`src/rtl/mem_port_arbiter_pkg.sv`:
```
// Shared types and helpers for the instruction/data memory port arbiter.
package mem_port_arbiter_pkg;

  localparam int unsigned ARB_ADDR_W_DEF     = 32;
  localparam int unsigned ARB_DATA_W_DEF     = 32;
  localparam int unsigned ARB_STREAK_MAX_DEF = 4;

  // Transaction phase of the single outstanding bus access
  typedef enum logic [1:0] {
    ST_IDLE = 2'd0,
    ST_REQ  = 2'd1,
    ST_WAIT = 2'd2
  } arb_state_e;

  // Which port the outstanding transaction belongs to
  typedef enum logic {
    OWN_IF = 1'b0,
    OWN_DM = 1'b1
  } arb_owner_e;

  // Width of a counter able to hold 0..max_val
  function automatic int unsigned streak_w(input int unsigned max_val);
    return (max_val < 2) ? 1 : $clog2(max_val + 1);
  endfunction

endpackage

```
`src/rtl/mem_port_arbiter_pick.sv`:
```
// Grant selection between fetch and data ports plus the data-streak counter
// that forces a fetch grant after STREAK_MAX back-to-back data grants.
module mem_port_arbiter_pick
  import mem_port_arbiter_pkg::*;
#(
  parameter int unsigned STREAK_MAX = ARB_STREAK_MAX_DEF
) (
  input  logic clk_i,
  input  logic rst_ni,
  input  logic if_req_i,
  input  logic dm_req_i,
  input  logic if_flush_i,
  input  logic grant_evt_i,
  output logic grant_dm_c_o,
  output logic grant_if_c_o
);

  localparam int unsigned SW = streak_w(STREAK_MAX);

  logic [SW-1:0] streak_q;
  logic [SW-1:0] streak_d;
  logic          fetch_due_c;

  // Pick the winner and compute the next streak value on arbitration cycles
  always_comb begin
    fetch_due_c  = if_req_i && (streak_q == SW'(STREAK_MAX));
    grant_dm_c_o = dm_req_i && !fetch_due_c;
    grant_if_c_o = !grant_dm_c_o && if_req_i && !if_flush_i;
    streak_d     = streak_q;
    if (grant_evt_i) begin
      if (!if_req_i) begin
        streak_d = '0;
      end else if (grant_dm_c_o) begin
        streak_d = (streak_q == SW'(STREAK_MAX)) ? streak_q : streak_q + SW'(1);
      end else if (grant_if_c_o) begin
        streak_d = '0;
      end
    end
  end

  // Streak counter register
  always_ff @(posedge clk_i) begin
    if (!rst_ni) begin
      streak_q <= '0;
    end else begin
      streak_q <= streak_d;
    end
  end

endmodule

```
`src/rtl/mem_port_arbiter.sv`:
```
// Shares one memory bus between the fetch and data ports of the core with a
// single outstanding transaction; routes responses back and drops responses
// of fetches that were flushed while in flight.
module mem_port_arbiter
  import mem_port_arbiter_pkg::*;
#(
  parameter int unsigned ADDR_W     = ARB_ADDR_W_DEF,
  parameter int unsigned DATA_W     = ARB_DATA_W_DEF,
  parameter int unsigned STREAK_MAX = ARB_STREAK_MAX_DEF
) (
  input  logic                clk,
  input  logic                rst,
  input  logic                if_req,
  input  logic [ADDR_W-1:0]   if_addr,
  input  logic                if_flush,
  output logic                if_rvalid,
  output logic [DATA_W-1:0]   if_rdata,
  output logic                if_stall,
  input  logic                dm_req,
  input  logic                dm_we,
  input  logic [DATA_W/8-1:0] dm_be,
  input  logic [ADDR_W-1:0]   dm_addr,
  input  logic [DATA_W-1:0]   dm_wdata,
  output logic                dm_rvalid,
  output logic [DATA_W-1:0]   dm_rdata,
  output logic                dm_err,
  output logic                dm_stall,
  output logic                bus_req,
  output logic                bus_we,
  output logic [DATA_W/8-1:0] bus_be,
  output logic [ADDR_W-1:0]   bus_addr,
  output logic [DATA_W-1:0]   bus_wdata,
  input  logic                bus_gnt,
  input  logic                bus_rvalid,
  input  logic [DATA_W-1:0]   bus_rdata,
  input  logic                bus_err
);

  localparam int unsigned BE_W = DATA_W / 8;

  arb_state_e          state_q,     state_d;
  arb_owner_e          owner_q,     owner_d;
  logic                drop_q,      drop_d;
  logic                bus_req_q,   bus_req_d;
  logic                bus_we_q,    bus_we_d;
  logic [BE_W-1:0]     bus_be_q,    bus_be_d;
  logic [ADDR_W-1:0]   bus_addr_q,  bus_addr_d;
  logic [DATA_W-1:0]   bus_wdata_q, bus_wdata_d;

  logic grant_dm_c;
  logic grant_if_c;
  logic resp_c;

  mem_port_arbiter_pick #(
    .STREAK_MAX (STREAK_MAX)
  ) u_pick (
    .clk_i        (clk),
    .rst_ni       (rst),
    .if_req_i     (if_req),
    .dm_req_i     (dm_req),
    .if_flush_i   (if_flush),
    .grant_evt_i  (state_q == ST_IDLE),
    .grant_dm_c_o (grant_dm_c),
    .grant_if_c_o (grant_if_c)
  );

  // Next-state logic: arbitrate in IDLE, hold request until grant, await response
  always_comb begin
    state_d     = state_q;
    owner_d     = owner_q;
    drop_d      = drop_q;
    bus_req_d   = bus_req_q;
    bus_we_d    = bus_we_q;
    bus_be_d    = bus_be_q;
    bus_addr_d  = bus_addr_q;
    bus_wdata_d = bus_wdata_q;
    unique case (state_q)
      ST_IDLE: begin
        drop_d = 1'b0;
        if (grant_dm_c) begin
          owner_d     = OWN_DM;
          bus_we_d    = dm_we;
          bus_be_d    = dm_be;
          bus_addr_d  = dm_addr;
          bus_wdata_d = dm_wdata;
          bus_req_d   = 1'b1;
          state_d     = ST_REQ;
        end else if (grant_if_c) begin
          owner_d     = OWN_IF;
          bus_we_d    = 1'b0;
          bus_be_d    = '1;
          bus_addr_d  = if_addr;
          bus_wdata_d = '0;
          bus_req_d   = 1'b1;
          state_d     = ST_REQ;
        end
      end
      ST_REQ: begin
        if ((owner_q == OWN_IF) && if_flush) begin
          drop_d = 1'b1;
        end
        // A response arriving alongside the grant is stale and ignored
        if (bus_gnt) begin
          bus_req_d = 1'b0;
          state_d   = ST_WAIT;
        end
      end
      ST_WAIT: begin
        if ((owner_q == OWN_IF) && if_flush) begin
          drop_d = 1'b1;
        end
        if (bus_rvalid) begin
          drop_d  = 1'b0;
          state_d = ST_IDLE;
        end
      end
      default: begin
        bus_req_d = 1'b0;
        drop_d    = 1'b0;
        state_d   = ST_IDLE;
      end
    endcase
  end

  // State, ownership and bus command registers
  always_ff @(posedge clk) begin
    if (!rst) begin
      state_q     <= ST_IDLE;
      owner_q     <= OWN_DM;
      drop_q      <= 1'b0;
      bus_req_q   <= 1'b0;
      bus_we_q    <= 1'b0;
      bus_be_q    <= '0;
      bus_addr_q  <= '0;
      bus_wdata_q <= '0;
    end else begin
      state_q     <= state_d;
      owner_q     <= owner_d;
      drop_q      <= drop_d;
      bus_req_q   <= bus_req_d;
      bus_we_q    <= bus_we_d;
      bus_be_q    <= bus_be_d;
      bus_addr_q  <= bus_addr_d;
      bus_wdata_q <= bus_wdata_d;
    end
  end

  // Same-cycle response routing; a flush in the response cycle discards a fetch
  always_comb begin
    resp_c    = (state_q == ST_WAIT) && bus_rvalid;
    if_rvalid = resp_c && (owner_q == OWN_IF) && !drop_q && !if_flush;
    dm_rvalid = resp_c && (owner_q == OWN_DM);
    if_rdata  = if_rvalid ? bus_rdata : '0;
    dm_rdata  = dm_rvalid ? bus_rdata : '0;
    dm_err    = dm_rvalid && bus_err;
    if_stall  = if_req && !if_rvalid;
    dm_stall  = dm_req && !dm_rvalid;
  end

  assign bus_req   = bus_req_q;
  assign bus_we    = bus_we_q;
  assign bus_be    = bus_be_q;
  assign bus_addr  = bus_addr_q;
  assign bus_wdata = bus_wdata_q;

endmodule

```
`config.mk`:
```
export PLATFORM = asap7
export DESIGN_NAME = mem_port_arbiter
export DESIGN_NICKNAME = d
export VERILOG_FILES = /design/src/rtl/mem_port_arbiter_pkg.sv /design/src/rtl/mem_port_arbiter_pick.sv /design/src/rtl/mem_port_arbiter.sv
export SDC_FILE = /design/constraint.sdc
export NUM_CORES = 1
export LEC_CHECK = 0
export ABC_AREA = 0
export BUFFER_PORTS_ARGS = -buffer_cell BUFx2_ASAP7_75t_R
export CORE_MARGIN = 2
export CORE_UTILIZATION = 46
export CORNER = BC
export CTS_BUF_LIST = BUFx4_ASAP7_75t_R BUFx8_ASAP7_75t_R BUFx16f_ASAP7_75t_R
export CTS_CLUSTER_DIAMETER = 10
export CTS_CLUSTER_SIZE = 25
export DETAILED_ROUTE_END_ITERATION = 12
export GPL_TIMING_DRIVEN = 0
export PLACE_DENSITY = 0.83
export SETUP_SLACK_MARGIN = 30.0
export SLEW_MARGIN = 20
export SYNTH_ARGS = -nofsm -noshare
export SYNTH_HDL_FRONTEND = slang
export SYNTH_HIERARCHICAL = 1
export SYNTH_MINIMUM_KEEP_SIZE = 0
export SYNTH_SLANG_ARGS = --single-unit
```
`constraint.sdc`:
```
# times in ps, capacitances in fF
create_clock -name clk -period 260 [get_ports clk]
set_clock_uncertainty 5 [all_clocks]
set_input_delay 13 -clock clk [delete_from_list [all_inputs] [get_ports clk]]
set_output_delay 13 -clock clk [all_outputs]
set_load 1 [all_outputs]
```
==> impl_results.md, run 1 <==
- DPL Wire Length: between 1500 and 2000 um
- Pre-Repair DR Iteration Count: 4
- DR iter-0 viols: 135
- Syn nets: 648
- Inserted Clock Buffers: 9
- Per-cell routed wire length: about 2.1 um
- Ant diodes: 0
- Sequential area share after synthesis: 0.380
- Commonest non-fill, non-tap cell in the layout: BUFx2
- GP Congestion: 0.587
- Worst path arrival time: 259 ps
- Ys async rst share: 0
- Routed M4 length: 318 um
- Clk buf depth: 2
- # H-tree levels: 3
- Fill cell total of the finished layout: 618
- Slowest cell on the critical path: DFFHQNx1
- Logic pwr share: 0.303
- I/O pins: 280
- Max cap viols: 0
- Max-slew violation count: 0
- Most frequent cells in the layout: BUFx2, AND2x2, INVx1
- Syn-to-layout area delta: 55.0%
- Post-route clock period utilization: 0.862
- Setup crit end kind: register
- TritonCTS Sinks: between 70 and 80
- Row count: 41
- Int Power: 0.845 mW
- Headroom to the max-slew limit: 0.889
- Power, Total: 1.19 mW
- Final hold vios: 0
- Die ar.: 235 um^2
- Post-Syn Area: 59.1 um^2
- GRT overflow: 0
- Pwr/cell area: 13000 nW/um^2
- I/O Buffers: ~280
- Peak supply drop: 9840 uV
- Worst-Margin Slew: 35.4 ps
- Seq pwr share: 0.427
- Leak: around 60 nW
- Setup repair after global routing missed its margin: yes
- Crit path cell chain: INVx2, OR3x2, OA21x2, INVx1, BUFx2, AO21x1, OR2x2, OA211x2
- M3 WL: 926 um
- Syn avg cell area: roughly 0.12 um^2
- Yosys cell types: 26
- Setup_tns: 0 ps
- Share of cells above drive strength 1: 0.733
- Vias per inst: 6.15
- Post-layout util: 0.737
- CTS tree: built
- Post-Syn Instances: around 510
- Remaining DRCs: 0
- Period minus WS final: 224 ps
- Nets: 1035
- First-pass GRT wire length: 3080 um
- NetSw: 0.349 mW
- Initial Utilization: 0.475
- Hold_ws: 2.96 ps
- GR Util M4: 0.0704
- Crit Path Max Fanout: 10
- Clock Pin Slew Worst Setup and Hold Paths: 20 ps
- Final setup vio count: 0
- Clk network pwr share: 0.270
- Routed M2 length: 642 um
- M2 Usage GRT: 0.182
- M3 GRT Util: 0.205
- Crit start category: register
- Outcome: complete, no violations
- Die height: 15.3 um
- Yosys warns: 33
- Hold WC Path Type: input port to register
- Total GRT Usage: 0.103
- Main synth FF type: DFFHQNx1
- Post-route ant nets: 0
- Setup Crit Path Kind: register to register
- Core Area: 124 um^2
- WL final: 2060 um
- CTS Root Buffer Type: BUFx4
- Skew-Pair Late Insertion Delay: 48 ps
- Largest net degree at the start of global routing: 16
- Via count: 6036
- Synthesis-stage register bit count: 77
- Sw frac: 0.292
- Required @ worst endpoint: 295 ps
- Gr busiest metal: M3
- Crit path largest cell delay: 44 ps
- Vias in the first global route: 5966
- Die width: 15.3 um
- Area of the multi-input gates: 30.0 um^2
- Register area: 22.5 um^2
- Maximum clock rate: 4.46 GHz
## worst max-delay path: cells and delay by family, from the launching register on
kind,cells,cell delay [ps]
AND/OR/NAND/NOR,2,42
buffers and inverters,3,55
flip-flops,1,44
AO/OA/AOI/OAI,3,65
## power by group through the flow
| stage | clock network, mW | logic [mW] | registers, mW |
|---|---|---|---|
| floorplan | 0 | 0.205 | 0.526 |
| global placement | 0 | 0.319 | 0.527 |
| detailed placement | 0 | 0.323 | 0.527 |
| CTS | 0.322 | 0.357 | 0.509 |
| global route | 0.334 | 0.379 | 0.511 |
| finish | 0.322 | 0.362 | 0.510 |
## kinds of logic after synthesis
logic type             share of synthesized area
flip-flops                                 0.380
XOR/XNOR                                 0.00271
buffers and inverters                      0.114
AO/OA/AOI/OAI                              0.226
AND/OR/NAND/NOR                            0.278
## through the flow
| step | setup slack (ps) | area, um^2 | cells |
|---|---|---|---|
| after global routing | 29.4 | 91.6 | 981 |
| after floorplan | 35.1 | 59.1 | 507 |
| after global placement | 18.2 | 81.8 | 868 |
| after CTS | 29.6 | 90.8 | 977 |
| final | 35.9 | 91.6 | 981 |
| after detailed placement | 15.7 | 81.8 | 868 |
## cells in the mapped netlist, drive strengths merged, types with 3 or more instances
master  count  area (um^2)
AND2      134         11.8
INV        83         3.66
DFFHQN     77         22.5
BUF        38         3.05
AO21       37         3.25
OA211      33         3.85
AO32       32         3.73
OR2        32         2.80
OA21       17         1.74
AND3        6        0.525
NAND2       3        0.262
NOR2        3        0.262
OR3         3        0.277
## sequential cells by signal (all words and copies together) (netlist names)
signal,cells
state_q,2
bus_wdata,32
bus_addr,32
u_pick/streak_q,3
bus_we,1
bus_req,1
owner_q,1
drop_q,1
bus_be,4
## routing by layer
metal  vias up  share of wire
M6           0              0
M2        2945           0.31
M3         507           0.45
M5           0          0.085
M7           -              0
M4         168           0.15
M1        2416              -
## worst paths after layout
| path | slack, ps | start | depth (start not counted) | endpoint |
|---|---|---|---|---|
| setup / recovery | 36 | u_pick/streak_q[1] | 8 | bus_addr[3] |
| hold / removal | 3 | dm_req | 4 | u_pick/streak_q[1] |
| setup reg to reg | 36 | u_pick/streak_q[1] | 8 | bus_addr[3] |
| hold reg to reg | 46 | bus_addr[8] | 2 | bus_addr[8] |
## timing repair
item                                   4_1_cts  5_1_grt
endpoints found under the hold margin       43        0
gates resized for setup                      5       15
setup buffers                                5        4
pin swaps                                    1        1
setup endpoints to repair                   70       79
hold buffers                                88        0
## layout make-up
type / instances / share of cell area
Clock buffer: 10 / 0.0135
Tap cell: 82 / 0.0261
Sequential cell: 77 / 0.245
Timing Repair Buffer: 376 / 0.301
Buffer: 38 / 0.0365
Inverter: 83 / 0.0401
Multi-Input combinational cell: 309 / 0.328
Clock inverter: 6 / 0.00891
No activity file was read; power rests on OpenSTA's default activity.
==> inputs of run 2 (changes only) <==
--- a/config.mk
+++ b/config.mk
@@ -15,6 +15,7 @@
 export CTS_CLUSTER_SIZE = 25
 export DETAILED_ROUTE_END_ITERATION = 12
 export GPL_TIMING_DRIVEN = 0
+export MAX_ROUTING_LAYER = M5
 export PLACE_DENSITY = 0.83
 export SETUP_SLACK_MARGIN = 30.0
 export SLEW_MARGIN = 20
==> run 2 against run 1 <==
Net effect: combinational power hardly changed; global-route usage is 3.1 points higher; via count is 0.18% higher; register-to-register slack hardly changed; routed wire length hardly changed; power hardly changed; utilization stayed put; critical path type unchanged; highest routed layer unchanged.
==> impl_results.md, run 2 (synthesis gave the netlist of run 1 again) <==
- Remaining DRCs: 0
- Int Power: about 0.84 mW
- Pwr/cell area: about 13000 nW/um^2
- Largest net degree at the start of global routing: 16
- Vias in the first global route: 6012
- Peak supply drop: 9830 uV
- Skew-Pair Late Insertion Delay: 48 ps
- Period minus WS final: 225 ps
- Slowest cell on the critical path: DFFHQNx1
- Leak: 61.4 nW
- Crit path largest cell delay: 44 ps
- Crit path cell chain: INVx2, OR3x2, OA21x2, INVx1, BUFx2, AO21x1, OR2x2, OA211x2
- I/O Buffers: 279
- Final hold vios: 0
- Clk buf depth: 2
- DR iter-0 viols: 150
- Pre-Repair DR Iteration Count: 3
- NetSw: 0.350 mW
- Post-layout util: 0.737
- CTS Root Buffer Type: BUFx4
- Vias per inst: 6.16
- Setup repair after global routing missed its margin: yes
- Initial Utilization: 0.475
- I/O pins: between 200 and 300
- TritonCTS Sinks: 77
- Setup crit end kind: register
- Most frequent cells in the layout: BUFx2, AND2x2, INVx1
- DPL Wire Length: 1610 um
- Die width: 15.3 um
- Fill cell total of the finished layout: 618
- Crit start category: register
- # H-tree levels: 3
- Post-route ant nets: 0
- Max cap viols: 0
- Total GRT Usage: 0.134
- Nets: 1035
- Final setup vio count: 0
- Setup_tns: 0 ps
- GP Congestion: 0.655
- Per-cell routed wire length: 2.10 um
- Die ar.: between 200 and 250 um^2
- Row count: between 40 and 50
- Outcome: complete, no violations
- Die height: 15.3 um
- Clk network pwr share: 0.270
- Setup Crit Path Kind: register to register
- Seq pwr share: 0.427
- Inserted Clock Buffers: 9
- First-pass GRT wire length: 3060 um
- Core Area: 124 um^2
- Crit Path Max Fanout: 10
- Worst-Margin Slew: between 30 and 40 ps
- Logic pwr share: 0.303
- Syn-to-layout area delta: 55.0%
- Hold WC Path Type: input port to register
- Post-route clock period utilization: 0.864
- CTS tree: built
- Commonest non-fill, non-tap cell in the layout: BUFx2
- Placement Setup Slack: 15.7 ps
- Headroom to the max-slew limit: 0.890
- WL final: around 2100 um
- Required @ worst endpoint: roughly 300 ps
- Maximum clock rate: 4.45 GHz
- Ant diodes: 0
- Setup ws final: 35.5 ps
- Clock Pin Slew Worst Setup and Hold Paths: 20 ps
- Max-slew violation count: 0
- Share of cells above drive strength 1: 0.733
- Sw frac: 0.293
- Via count: 6047
- Worst path arrival time: between 200 and 300 ps
- GRT overflow: 0
-- run 2: cell counts in the layout (fill, tap and decap cells not counted) --
Identical to the previous run, type by type.
-- run 2: repair_timing --
| action | 4_1_cts | 5_1_grt |
|---|---|---|
| cloned | 0 | 0 |
| setup buffers | 5 | 4 |
| hold buffers | 88 | 0 |
| endpoints found under the setup margin | 70 | 81 |
| gates resized for setup | 5 | 15 |
| endpoints found under the hold margin | 43 | 0 |
| pin swaps | 1 | 1 |
-- run 2: path summary, 6_finish.rpt --
kind,from,endpoint,slack [ps],cells after the start
worst max-delay path,u_pick/streak_q[1],bus_addr[3],35,8
worst min-delay path,dm_req,u_pick/streak_q[1],2,4
worst max register to register,u_pick/streak_q[1],bus_addr[3],35,8
worst min register to register,bus_addr[8],bus_addr[8],47,2
-- run 2: metrics by stage --
stage	cells	area [um^2]	hold WS, ps	total power, mW
finish	981	91.6	2.33	1.19
CTS	977	90.8	1.12	1.19
global route	981	91.6	1.39	1.22
global placement	868	81.8	25.3	0.846
floorplan	507	59.1	8.23	0.731
detailed placement	868	81.8	25.3	0.851
-- run 2: cell type report --
cell class | instances | area, um^2 | share of cell area
multi-input cells | 309 | 30.0 | 0.328
repair buffers | 376 | 27.6 | 0.301
flip-flops and latches | 77 | 22.5 | 0.245
inverters | 83 | 3.67 | 0.0401
plain buffers | 38 | 3.34 | 0.0365
well taps | 82 | 2.39 | 0.0261
clock buffers | 10 | 1.24 | 0.0135
clock inverters | 6 | 0.816 | 0.00891
-- run 2: power groups by stage --
stage,clock (mW),combinational [mW],sequential (mW)
final,0.322,0.362,0.510
after global routing,0.334,0.379,0.511
after CTS,0.322,0.357,0.509
after detailed placement,0,0.323,0.527
after global placement,0,0.319,0.527
after floorplan,0,0.205,0.526
-- run 2: critical path, delay by kind of cell (launching register included) --
kind,cells,cell delay (ps)
AOI/OAI and AO/OA,3,65
buffers and inverters,3,55
DFF,1,44
and+or+nand+nor,2,42
-- run 2: layer usage --
metal | wire length (um) | up-vias | part of all wire | global-route usage
M7 | 0 | - | 0 | -
M6 | 0 | 0 | 0 | -
M5 | 198 | 0 | 0.096 | 0.0550
M4 | 308 | 158 | 0.15 | 0.0680
M3 | 903 | 512 | 0.44 | 0.201
M2 | 653 | 2961 | 0.32 | 0.185
M1 | - | 2416 | - | -
